`src/rtl/spi_flash_rd.sv`:
```
// SPI NOR flash word-read engine: turns a bus word-read handshake into a 0x03 READ
// transaction and returns the little-endian word; writes are acknowledged without SPI traffic.
module spi_flash_rd #(
  parameter int CLK_DIV = 2,
  parameter int CS_GAP  = 4
) (
  input  logic        clk_i,
  input  logic        rst_i,
  input  logic        hs_rd_i,
  input  logic        hs_wr_i,
  input  logic [31:0] hs_addr_i,
  input  logic [31:0] hs_data_i,
  output logic        hs_ready_o,
  output logic [31:0] hs_data_o,
  output logic        spi_cs_n_o,
  output logic        spi_sck_o,
  output logic        spi_mosi_o,
  input  logic        spi_miso_i
);

  localparam logic [1:0] S_IDLE  = 2'd0;
  localparam logic [1:0] S_SHIFT = 2'd1;
  localparam logic [1:0] S_DONE  = 2'd2;
  localparam logic [1:0] S_GAP   = 2'd3;

  localparam logic [7:0] DIV_LAST = 8'(CLK_DIV - 1);
  localparam logic [7:0] GAP_LAST = 8'(CS_GAP - 1);

  logic [1:0]  state_r;
  logic [31:0] tx_r;
  logic [31:0] rx_r;
  logic [5:0]  bit_r;
  logic [7:0]  div_r;
  logic [7:0]  gap_r;
  logic [31:0] cmd_s;
  logic        unused_s;

  // First received byte lands in the least significant lane.
  function automatic logic [31:0] swap_bytes(input logic [31:0] w);
    swap_bytes = {w[7:0], w[15:8], w[23:16], w[31:24]};
  endfunction

  assign cmd_s    = {8'h03, hs_addr_i[23:2], 2'b00};
  assign unused_s = ^{hs_data_i, hs_addr_i[31:24], hs_addr_i[1:0]};

  // Transaction sequencer: request decode, SCK phase timing, shift registers, CS recovery.
  always_ff @(posedge clk_i) begin
    if (rst_i) begin
      state_r    <= S_IDLE;
      tx_r       <= 32'h0000_0000;
      rx_r       <= 32'h0000_0000;
      bit_r      <= 6'd0;
      div_r      <= 8'd0;
      gap_r      <= 8'd0;
      hs_ready_o <= 1'b0;
      hs_data_o  <= 32'h0000_0000;
      spi_cs_n_o <= 1'b1;
      spi_sck_o  <= 1'b0;
      spi_mosi_o <= 1'b0;
    end else begin
      hs_ready_o <= 1'b0;
      case (state_r)
        S_IDLE: begin
          if (hs_rd_i) begin
            tx_r       <= cmd_s;
            spi_mosi_o <= cmd_s[31];
            bit_r      <= 6'd0;
            div_r      <= 8'd0;
            spi_cs_n_o <= 1'b0;
            state_r    <= S_SHIFT;
          end else if (hs_wr_i) begin
            hs_ready_o <= 1'b1;
            state_r    <= S_DONE;
          end else begin
            state_r    <= S_IDLE;
          end
        end
        S_SHIFT: begin
          if (div_r == DIV_LAST) begin
            div_r <= 8'd0;
            if (!spi_sck_o) begin
              spi_sck_o <= 1'b1;
              // Only the 32 data bits after command+address are kept.
              if (bit_r[5]) begin
                rx_r <= {rx_r[30:0], spi_miso_i};
              end else begin
                rx_r <= rx_r;
              end
            end else begin
              spi_sck_o <= 1'b0;
              if (bit_r == 6'd63) begin
                spi_cs_n_o <= 1'b1;
                spi_mosi_o <= 1'b0;
                hs_ready_o <= 1'b1;
                hs_data_o  <= swap_bytes(rx_r);
                state_r    <= S_DONE;
              end else begin
                bit_r      <= bit_r + 6'd1;
                tx_r       <= {tx_r[30:0], 1'b0};
                spi_mosi_o <= tx_r[30];
              end
            end
          end else begin
            div_r <= div_r + 8'd1;
          end
        end
        S_DONE: begin
          // DONE itself counts as the first chip-select recovery cycle.
          if (GAP_LAST == 8'd0) begin
            state_r <= S_IDLE;
          end else begin
            gap_r   <= 8'd1;
            state_r <= S_GAP;
          end
        end
        S_GAP: begin
          if (gap_r >= GAP_LAST) begin
            gap_r   <= 8'd0;
            state_r <= S_IDLE;
          end else begin
            gap_r   <= gap_r + 8'd1;
          end
        end
        default: begin
          state_r <= S_IDLE;
        end
      endcase
    end
  end

endmodule

```
`config.mk`:
```
export PLATFORM = ihp-sg13g2
export DESIGN_NAME = spi_flash_rd
export DESIGN_NICKNAME = d
export VERILOG_FILES = /design/src/rtl/spi_flash_rd.sv
export SDC_FILE = /design/constraint.sdc
export NUM_CORES = 1
export LEC_CHECK = 0
export ABC_AREA = 0
export BUFFER_PORTS_ARGS = -buffer_cell sg13g2_buf_2
export CORE_UTILIZATION = 50
export CTS_CLUSTER_DIAMETER = 200
export DETAILED_ROUTE_END_ITERATION = 10
export PLACE_DENSITY = 0.85
export SETUP_SLACK_MARGIN = 0.4
export SYNTH_ARGS = -nofsm -noshare
export SYNTH_HDL_FRONTEND = slang
export SYNTH_SLANG_ARGS = --single-unit
```
`constraint.sdc`:
```
create_clock -name clk_i -period 1.9 [get_ports clk_i]
set_clock_uncertainty 0.2 [all_clocks]
set_input_delay 0.285 -clock clk_i [delete_from_list [all_inputs] [get_ports clk_i]]
set_output_delay 0.285 -clock clk_i [all_outputs]
set_load 0.03 [all_outputs]
```
Word-level counts from Yosys, hierarchy flattened
Index checks and enable logic that the tools add are counted.
{ "word_totals": {"regBits": 123, "inputBits": 69, "out_inout_bits": 36, "elab_cells": 76} }
{ "classes": {"addsub": 3, "magnitude_cmp": 1, "n_eq_ne": 11, "mux": 38, "bitwise": 1, "n_reduce_logical": 11} }
{ "op_table": {"columns": ["cell", "count"], "rows": [
  ["31-bit 2-to-1 mux", 4],
  ["31-bit one-hot mux with 2 select lines", 1],
  ["8-bit one-hot mux with 2 select lines", 2],
  ["6-bit 2-to-1 mux", 4],
  ["8-bit 2-to-1 mux", 3],
  ["8-bit by 1-bit adder with 8-bit output (second input constant)", 2],
  ["4-bit AND reduction", 4],
  ["1-bit 2-to-1 mux", 13],
  ["2-bit 2-to-1 mux", 6],
  ["2-bit inequality test (second input constant)", 6],
  ["6-bit one-hot mux with 2 select lines", 1],
  ["5-bit AND reduction", 2],
  ["8-bit by 1-bit == test with 1-bit output (second input constant)", 1],
  ["8-bit by 2-bit >= comparator with 1-bit output (second input constant)", 1],
  ["2-bit one-hot mux with 4 select lines", 1],
  ["6-bit by 1-bit adder with 6-bit output (second input constant)", 1],
  ["6-bit == test (second input constant)", 1],
  ["1-bit one-hot mux with 2 select lines", 3],
  ["2-bit == test (second input constant)", 2],
  ["2-bit AND reduction", 2],
  ["2-bit nonzero test", 2],
  ["2-bit by 1-bit == test with 1-bit output (second input constant)", 1],
  ["2-bit logical NOT", 1],
  ["1-bit inverter", 1]
]} }

Logic depth before layout (Yosys ltp)
Gate-level depths: netlist (run 1).
{ "logic_depth": {"word_depth": 5, "ltp_mapped": 9, "depth_no_buf": 5} }

Least setup slack after synthesis (run 1)
OpenSTA, ideal clock, no wires.
{ "synth_timing": {"path_kind": "register -> register", "startpoint": "register div_r[4]", "endpoint": "register hs_data_o[0]", "setup_ps": 126, "arrival_ps": 1196, "required_time_ps": 1574, "setup_slack_ps": 378, "stages_incl_launch_ff": 8, "n_path_buf": 2, "period_less_slack_ps": 1522, "path_cell_list": "dfrbpq_1 buf_8 nor4_2 nand2_1 nor4_2 buf_8 nand2_1 a21oi_1"} }
{ "synth_via": {"elab_chain_len": 2} }
{ "synth_lines": {"columns": ["item", "line_no", "text"], "rows": [
  ["from (decl)", "33", "logic [7:0] div_r;"],
  ["from (signal assigned)", "104", "div_r <= div_r + 8'd1;"],
  ["8-bit by 1-bit == test with 1-bit output", "79", "if (div_r == DIV_LAST) begin"],
  ["4-bit AND reduction (no line)", null, null],
  ["to (signal assigned)", "95", "hs_data_o <= swap_bytes(rx_r);"],
  ["to (decl)", "14", "output logic [31:0] hs_data_o,"]
]} }
No other way between the ends.
A chain may end at the register's enable or synchronous reset.

Worst setup path in the final report (run 1)
{ "layout_timing": {"startpoint": "register div_r[3]", "endpoint": "register hs_data_o[15]"} }
Same word-level chain as after synthesis.

==> flow_summary.yaml, run 1 <==
synth:
  synth_top_area_cell: "dfrbpq_1"
  post_synth_num_cell_types: 32
  synth.most_common_cell: "nand2_1"
  synth_top_cell_area_share: 0.571
  ys_seq_area_frac: 0.571
  synth-seq-cells: 115
  synth.avg_cell_area_um2: 16.9
  synthFlopType: "dfrbpq_1"
  synth_commonest_cells: "nand2_1, dfrbpq_1, a21oi_1, nor2_1, buf_1"
  synthCells: 583
  ys_warn_count: 1
  syn-cell-area_mm2: 0.00987
  synth_area_leaders: "dfrbpq_1, nand2_1, a21oi_1, a221oi_1, nor2_1"
final_layout:
  nets: 968
  multi_input_area_mm2: 0.00419
  num_antenna_cells: 0
  register_area_mm2: 0.00564
  synthToLayoutAreaGrowth_pct: 48.9
  drive_above_1_share: 0.311
  nFillCells: 678
clock_network:
  clock_latency_ns: 0.36
  tritoncts: "built"
  clkTransAtPathRegs_ns: 0.03
  htreeDepth: 5
  clkSinkCount: 115
  cts_buffer_depth: 3
  cts_root_buf: "buf_8"
  cts_buffers: 49
timing:
  hold_violations: 0
  min_period_ns: 1.68
  finalMaxSlewViolations: 0
  finalSetupViolCount: 0
  finalWorstSetupSlack_ns: 0.222
  max-slew-margin-rel: 0.895
  post-route-period-util: 0.883
  setup_tns_ns: 0
  rsz0062_at_grt: "yes"
  hold-worst-slack_ns: 0.0154
  drv_fanout: 1
  worstMarginPinSlew_ns: 0.264
  fmax_mhz: 596
global_routing:
  track_usage: 0.0855
  busiest_layer: "Metal2"
  grt_pass1_vias: 5024
  grt_pass1_wl_mm: 31.3
  grt_max_degree: 17
  metal4_usage: 0.00220
  use_metal2: 0.230
  antenna_found_initial: 0
  grt_remaining_overflow: 0
  grt.metal3_usage: 0.123
placement:
  place_congestion: 0.480
  hpwl_mm: 13.1
  dp_slack_ns: 0.183
  port_buffers: 62
floorplan:
  boundaryPins: 105
  std_cell_rows: 36
  start_util: 0.517
  die_area_mm2: 0.0308
  dieWidth_um: 175
  num_tap_cells: 0
  core_area_mm2: 0.0191
  die_h_um: 175
worst_setup_path:
  worstPathArrival_ns: 1.70
  cpPeakStageDelay_ns: 0.20
  crit_required_ns: 1.93
  rrSetupSlack_ns: 0.22
  crit_chain: "nor4_2 -> buf_2 -> buf_8 -> nand2_2 -> nor4_2 -> buf_8 -> buf_16 -> buf_1 -> nand2_1 -> a21oi_1"
  critPathLaunchType: "flop"
  cp-end-kind: "flop"
  critical_path_peak_fanout: 7
  crit_type: "flop to flop"
  slowest_stage: "dfrbpq_2"
run_status:
  failed_checks: "max-fanout violations"
  run_status: "complete, but fails checks"
power_and_ir_drop:
  total_power_mw: 7.22
  peakVddDrop_mv: 12.2
  p_leak_nw: 419
  p_per_area_mw_per_mm2: 491
run:
  max_cap_violations: 0
drt:
  wl_per_cell_um: 24.5
  drcViolationCount: 0
  vias_per_cell: 5.79
  num_vias: 5266
  drt-total-wl_mm: 22.3
  dr.first_iter.drc_count: 431
  dr.pass1.iters: 5
  postRouteAntennaNets: 0
worst_hold_path:
  min_path_type: "input port to flop"
==> worst max-delay path: cells and delay by family (launching register included) <==
kind / cells / cell delay (ns)
buf+inv: 5 / 0.56
flops: 1 / 0.20
simple gates: 4 / 0.49
compound gates: 1 / 0.08
==> cell usage in the layout (no fill, tap or decap), types with 35 or more instances in the layout <==
master    instances
buf_1            73
buf_8            50
nor2_1           39
a21oi_1          35
dfrbpq_1        110
tiehi           115
nand2_1          79
nand2_2          62
buf_2            75
a21oi_2          51
==> per-layer routing <==
metal / vias up / routed length, um
Metal3: 172 / 8360
Metal2: 2455 / 13000
Metal1: 2636 / -
Metal4: 3 / 905
Metal5: - / 20
==> flip-flops by register name, summed over array words and instances (netlist names) <==
register	count
hs_ready_o	1
spi_sck_o	1
hs_data_o	32
bit_r	6
state_r	2
rx_r	32
div_r	8
tx_r	29
gap_r	2
spi_mosi_o	1
spi_cs_n_o	1
==> metrics by stage <==
stage,cells,utilization,area [um^2]
final,910,0.770,14700
after global routing,910,0.770,14700
after CTS,882,0.704,13400
after detailed placement,778,0.591,11300
after global placement,778,0.591,11300
after floorplan,697,-,10700
==> final cells by class <==
cell class,instances,share of cell area
Clock inverter,13,0.00482
Tie cell,115,0.0568
Timing Repair Buffer,200,0.164
Inverter,7,0.00259
Sequential cell,115,0.384
Clock buffer,49,0.102
Multi-Input combinational cell,411,0.285
==> final timing paths <==
check	from	endpoint	cells after the start
max	div_r[3]$_SDFFE_PP0P_	hs_data_o[15]$_SDFFE_PP0P_	10
max reg2reg	div_r[3]$_SDFFE_PP0P_	hs_data_o[15]$_SDFFE_PP0P_	10
min reg2reg	bit_r[2]$_SDFFE_PP0P_	bit_r[2]$_SDFFE_PP0P_	2
min	hs_addr_i[23]	tx_r[23]$_SDFFE_PP0P_	4
==> where the power goes <==
part           total (mW)  switching, mW  internal [mW]
clock network        3.53           1.02           2.51
registers            3.37         0.0240           3.35
logic               0.318          0.190          0.128
==> cells by family (layout without fill, tap and decap cells) <==
family,Yosys count,count (layout),synth area share
and+or+nand+nor,280,280,0.235
xor gates and xnor gates,1,1,0.00147
AOI/OAI and AO/OA,130,130,0.136
other,1,115,0.000736
DFF,115,115,0.571
buffers and inverters,56,269,0.0555
==> timing repair <==
item | 4_1_cts | 5_1_grt
setup endpoints to repair | 101 | 106
resized for setup | 21 | 179
hold endpoints to repair | 23 | 0
hold buffers | 23 | 0
setup buffers | 19 | 28
pin swaps | 8 | 51
Note: power is estimated with default switching activity, not from simulation.
==> run 2: changes to the inputs <==
CORE_MARGIN = 20   (was not set)
PLACE_DENSITY = 0.75   (was 0.85)
==> run 2 against run 1 <==
  * Sequential cell count stayed put
  * Clock-buffer cell count is the same
  * Critical path type unchanged
  * Die area up 5.8%
  * Core utilization shrank 2.3 points
  * Final area fell by 3.0%
  * Non-clock buffer count rose by 18
  * The flow still finishes with violations (max-fanout violations)
  * Hold slack better by 0.030 ns
  * First-iteration DRC count is 33% lower
==> flow_summary.yaml, run 2 (same netlist as run 1, synthesis figures left out) <==
run_status:
  run_status: "complete, but fails checks"
  failed_checks: "max-fanout violations"
clock_network:
  clkSinkCount: 115
  cts_buffers: 49
  tritoncts: "built"
  clock_latency_ns: 0.36
  clkTransAtPathRegs_ns: 0.02
  htreeDepth: 5
  cts_buffer_depth: 3
  cts_root_buf: "buf_8"
drt:
  vias_per_cell: 5.58
  dr.pass1.iters: 5
  dr.first_iter.drc_count: 290
  drt-total-wl_mm: 20.2
  wl_metal3_mm: 7.83
  dr_wl_metal4_mm: 1.03
  wl_per_cell_um: 21.7
  drcViolationCount: 0
  num_vias: 5182
  postRouteAntennaNets: 0
  wl_metal2_mm: 11.3
worst_setup_path:
  startpoint: "div_r[3]$_SDFFE_PP0P_"
  cp-end-kind: "flop"
  r2r-start: "div_r[3]$_SDFFE_PP0P_"
  path_delay_family: "simple AND/OR/NAND/NOR gates"
  cpPeakStageDelay_ns: 0.27
  critical_path_peak_fanout: 4
  r2r_end: "tx_r[13]$_SDFFE_PP0P_"
  crit_type: "flop to flop"
  crit_chain: "nor4_2 -> and4_2 -> nand2_2 -> buf_8 -> buf_8 -> buf_8 -> a221oi_1 -> nor3_1"
  reg2reg_depth: 8
  crit_required_ns: 1.94
  rrSetupSlack_ns: 0.32
  critPathLaunchType: "flop"
  slowest_stage: "and4_2"
  crit_top_cell: "buf_8"
  worstPathArrival_ns: 1.62
  path_buf_inv: 3
timing:
  finalSetupViolCount: 0
  drv_fanout: 1
  min_period_ns: 1.58
  finalMaxSlewViolations: 0
  rsz0062_at_grt: "yes"
  worstMarginPinSlew_ns: 0.216
  post-route-period-util: 0.830
  fmax_mhz: 634
  max-slew-margin-rel: 0.914
  setup_tns_ns: 0
  hold_violations: 0
floorplan:
  die_area_mm2: 0.0326
  dieWidth_um: 180
  boundaryPins: 105
  num_tap_cells: 0
  die_h_um: 180
  core_area_mm2: 0.0191
  start_util: 0.517
  std_cell_rows: 36
final_layout:
  drive_above_1_share: 0.217
  largestRegisters: "hs_data_o (32), rx_r (32), tx_r (29)"
  layout_common_cells: "nand2_1, tiehi, dfrbpq_1"
  utilization: 0.747
  synthToLayoutAreaGrowth_pct: 44.4
  nets: 986
  nFillCells: 786
  num_antenna_cells: 0
  final_common_cell: "nand2_1"
power_and_ir_drop:
  p_leak_nw: 421
  peakVddDrop_mv: 8.51
  p_per_area_mw_per_mm2: 507
worst_hold_path:
  min_path_cells: 4
  hp-start: "hs_addr_i[7]"
  min_to: "tx_r[7]$_SDFFE_PP0P_"
  min_path_type: "input port to flop"
run:
  max_cap_violations: 0
global_routing:
  use_metal2: 0.212
  grt_pass1_vias: 4990
  grt_max_degree: 17
  grt_remaining_overflow: 0
  busiest_layer: "Metal2"
  metal4_usage: 0.00274
  track_usage: 0.0784
  grt.metal3_usage: 0.111
  antenna_found_initial: 0
  grt_pass1_wl_mm: 30.4
placement:
  port_buffers: 62
  place_congestion: 0.518
  hpwl_mm: 12.7
## run 2: changes by cell type in the layout (fill, tap and decap cells not counted), moves of 4 or more
| cell | delta |
|---|---|
| nand2_2 | -53 |
| buf_2 | +4 |
| buf_1 | +13 |
| buf_16 | -7 |
| a21oi_2 | -43 |
| a21oi_1 | +43 |
| buf_4 | +4 |
| nand2_1 | +53 |
## run 2: layer usage
layer   vias up  share of wire
Metal1     2663              -
Metal2     2326           0.56
Metal3      193           0.39
Metal4        0          0.051
Metal5        -              0
## run 2: worst register-to-register path: stages, from the launching register on
cell and delay [ns]:
dfrbpq_2 0.19, nor4_2 0.21, and4_2 0.27, nand2_2 0.10
buf_8 0.12, buf_8 0.07, buf_8 0.07, a221oi_1 0.16
nor3_1 0.08
## run 2: metrics by stage
step	std cells	instance area, um^2	setup slack [ns]	power, mW	hold slack, ns
final	928	14300	0.322	7.23	0.0457
after global routing	928	14300	0.257	7.43	0.0328
after detailed placement	776	11300	0.151	3.64	0.0864
after CTS	894	13600	0.401	7.20	0.00871
after floorplan	697	10700	0.412	3.56	0.0632
after global placement	776	11300	0.192	3.63	0.0739
## run 2: timing repair
action                                  CTS  global route
pin swaps                                12            28
hold buffers                             24             0
gates cloned                              0             0
endpoints found under the setup margin   99           100
hold endpoints to repair                 25             0
resized for setup                        33            65
setup buffers                            32            34
## run 2: worst max path at each step
stage / slack, ns / to / depth (start not counted)
3_3_place_gp: 0.19 / tx_r[20]$_SDFFE_PP0P_ / 7
4_1_cts: 0.40 / hs_data_o[3]$_SDFFE_PP0P_ / 7
6_report: 0.32 / tx_r[13]$_SDFFE_PP0P_ / 8
3_5_place_dp: 0.15 / tx_r[20]$_SDFFE_PP0P_ / 7
2_1_floorplan: 0.41 / hs_data_o[0]$_SDFFE_PP0P_ / 6
5_1_grt: 0.26 / tx_r[13]$_SDFFE_PP0P_ / 8
## run 2: layout make-up
type                            instances  area (um^2)  area share
Inverter                                7         39.9     0.00280
Multi-Input combinational cell        411         3790       0.266
Sequential cell                       115         5650       0.396
Timing Repair Buffer                  218         2360       0.166
Clock buffer                           49         1500       0.106
Clock inverter                         13         70.8     0.00497
Tie cell                              115          835      0.0586
## run 2: report_power, final
group	total [mW]	internal (mW)	switching, mW
clock network	3.51	2.51	1.00
registers	3.37	3.35	0.0231
logic	0.342	0.150	0.192
==> run 3: changes to the inputs <==
clock period = 1.6 ns   (was 1.9 ns; I/O delays follow)
==> run 3 against run 2 <==
  * The run still ends with max-fanout violations unresolved
  * Die area stayed put
  * Fmax is 0.81% higher
  * Global-route usage rose by 0.78 points
  * Critical path type unchanged
  * Highest routed layer unchanged
==> flow_summary.yaml, run 3 (same netlist as run 1, synthesis figures left out) <==
timing:
  finalSetupViolCount: 0
  rsz0062_at_grt: "yes"
  finalMaxSlewViolations: 0
  hold_violations: 0
  min_period_ns: 1.56
  worstMarginPinSlew_ns: 0.295
  post-route-period-util: 0.978
  drv_fanout: 1
  max-slew-margin-rel: 0.882
  fmax_mhz: 639
  hold-worst-slack_ns: 0.0443
drt:
  wl_metal2_mm: 13.6
  dr_wl_metal4_mm: 1.80
  drcViolationCount: 0
  dr.pass1.iters: 4
  num_vias: 5536
  wl_per_cell_um: 27.0
  vias_per_cell: 6.00
  dr.first_iter.drc_count: 444
  wl_metal3_mm: 9.53
  postRouteAntennaNets: 0
  drt-total-wl_mm: 24.9
worst_setup_path:
  critPathLaunchType: "flop"
  cp-end-kind: "flop"
  crit_chain: "nor4_2 -> buf_2 -> nand4_1 -> buf_2 -> nor2_2 -> buf_2 -> nand2_1 -> a21oi_2"
  slowest_stage: "dfrbpq_2"
  worstPathArrival_ns: 1.60
  crit_top_cell: "buf_2"
  crit_type: "flop to flop"
  crit_required_ns: 1.63
  cpPeakStageDelay_ns: 0.19
  critical_path_peak_fanout: 7
clock_network:
  clkSinkCount: 115
  cts_buffer_depth: 3
  cts_buffers: 49
  tritoncts: "built"
  htreeDepth: 5
  clkTransAtPathRegs_ns: 0.03
  clock_latency_ns: 0.37
  cts_root_buf: "buf_8"
run_status:
  run_status: "complete, but fails checks"
  failed_checks: "max-fanout violations"
worst_hold_path:
  min_path_type: "input port to flop"
placement:
  place_congestion: 0.523
  port_buffers: 62
  hpwl_mm: 13.0
  place_area_mm2: 0.0115
  dp.cells: 788
global_routing:
  grt_pass1_wl_mm: 33.3
  antenna_found_initial: 0
  grt_pass1_vias: 5233
  grt_remaining_overflow: 0
  track_usage: 0.0862
  grt_max_degree: 17
final_layout:
  nets: 979
  nFillCells: 633
  final_area_mm2: 0.0153
  final_common_cell: "tiehi"
  finalNonFillerCells: 922
  num_antenna_cells: 0
  layout_common_cells: "tiehi, dfrbpq_1, nand2_2"
  synthToLayoutAreaGrowth_pct: 55.1
  drive_above_1_share: 0.386
  utilization: 0.802
  largestRegisters: "hs_data_o (32), rx_r (32), tx_r (29)"
power_and_ir_drop:
  p_per_area_mw_per_mm2: 566
  peakVddDrop_mv: 16.9
  p_leak_nw: 396
  total_power_mw: 8.67
floorplan:
  die_area_mm2: 0.0326
  core_area_mm2: 0.0191
  std_cell_rows: 36
  die_h_um: 180
  num_tap_cells: 0
  boundaryPins: 105
  dieWidth_um: 180
  start_util: 0.517
run:
  max_cap_violations: 0
## run 3: power by group
| part | total (mW) | internal, mW | switching [mW] |
|---|---|---|---|
| clock network | 4.22 | 2.99 | 1.23 |
| registers | 4.01 | 3.98 | 0.0289 |
| logic | 0.437 | 0.191 | 0.246 |
## run 3: worst max-delay path, delay by kind of cell, from the launching register on
family | cells | cell delay [ns]
AND/OR/NAND/NOR | 4 | 0.52
buffers and inverters | 3 | 0.42
flip-flops | 1 | 0.19
AO/OA/AOI/OAI | 1 | 0.13
## run 3: final cells by class
type / instances / area [um^2] / area share
Clock buffer: 50 / 1510 / 0.0988
Clock inverter: 13 / 70.8 / 0.00463
Inverter: 7 / 38.1 / 0.00249
Multi-Input combinational cell: 411 / 4390 / 0.287
Sequential cell: 115 / 5650 / 0.369
Tie cell: 115 / 835 / 0.0546
Timing Repair Buffer: 211 / 2800 / 0.183
## run 3: stage by stage
| stage | setup TNS [ns] | setup WS (ns) |
|---|---|---|
| after floorplan | 0 | 0.174 |
| after CTS | 0 | 0.179 |
| final | 0 | 0.0351 |
| after global placement | 0 | 0.0837 |
| after detailed placement | 0 | 0.0461 |
| after global routing | -0.111 | -0.0374 |
## run 3: routing by layer
layer / GRT usage / share of wire / vias to the layer above
Metal1: - / - / 2650
Metal2: 0.235 / 0.55 / 2598
Metal3: 0.123 / 0.38 / 288
Metal4: 0.000549 / 0.072 / 0
Metal5: 0 / 0 / -
## run 3: path summary, 6_finish.rpt
| kind | startpoint | to | slack [ns] | cells after the start |
|---|---|---|---|---|
| min | rst_i | rx_r[18]$_SDFFE_PP0P_ | 0.04 | 3 |
| min reg2reg | hs_data_o[28]$_SDFFE_PP0P_ | hs_data_o[28]$_SDFFE_PP0P_ | 0.09 | 2 |
| max reg2reg | div_r[6]$_SDFFE_PP0P_ | rx_r[17]$_SDFFE_PP0P_ | 0.04 | 8 |
| max | div_r[6]$_SDFFE_PP0P_ | rx_r[17]$_SDFFE_PP0P_ | 0.04 | 8 |
## run 3: timing repair
action                                 CTS  global route
setup buffers                           30            16
hold buffers                            25             0
gates resized for setup                126           122
pin swaps                               67            53
endpoints found under the hold margin   26             0
setup endpoints to repair              114           114
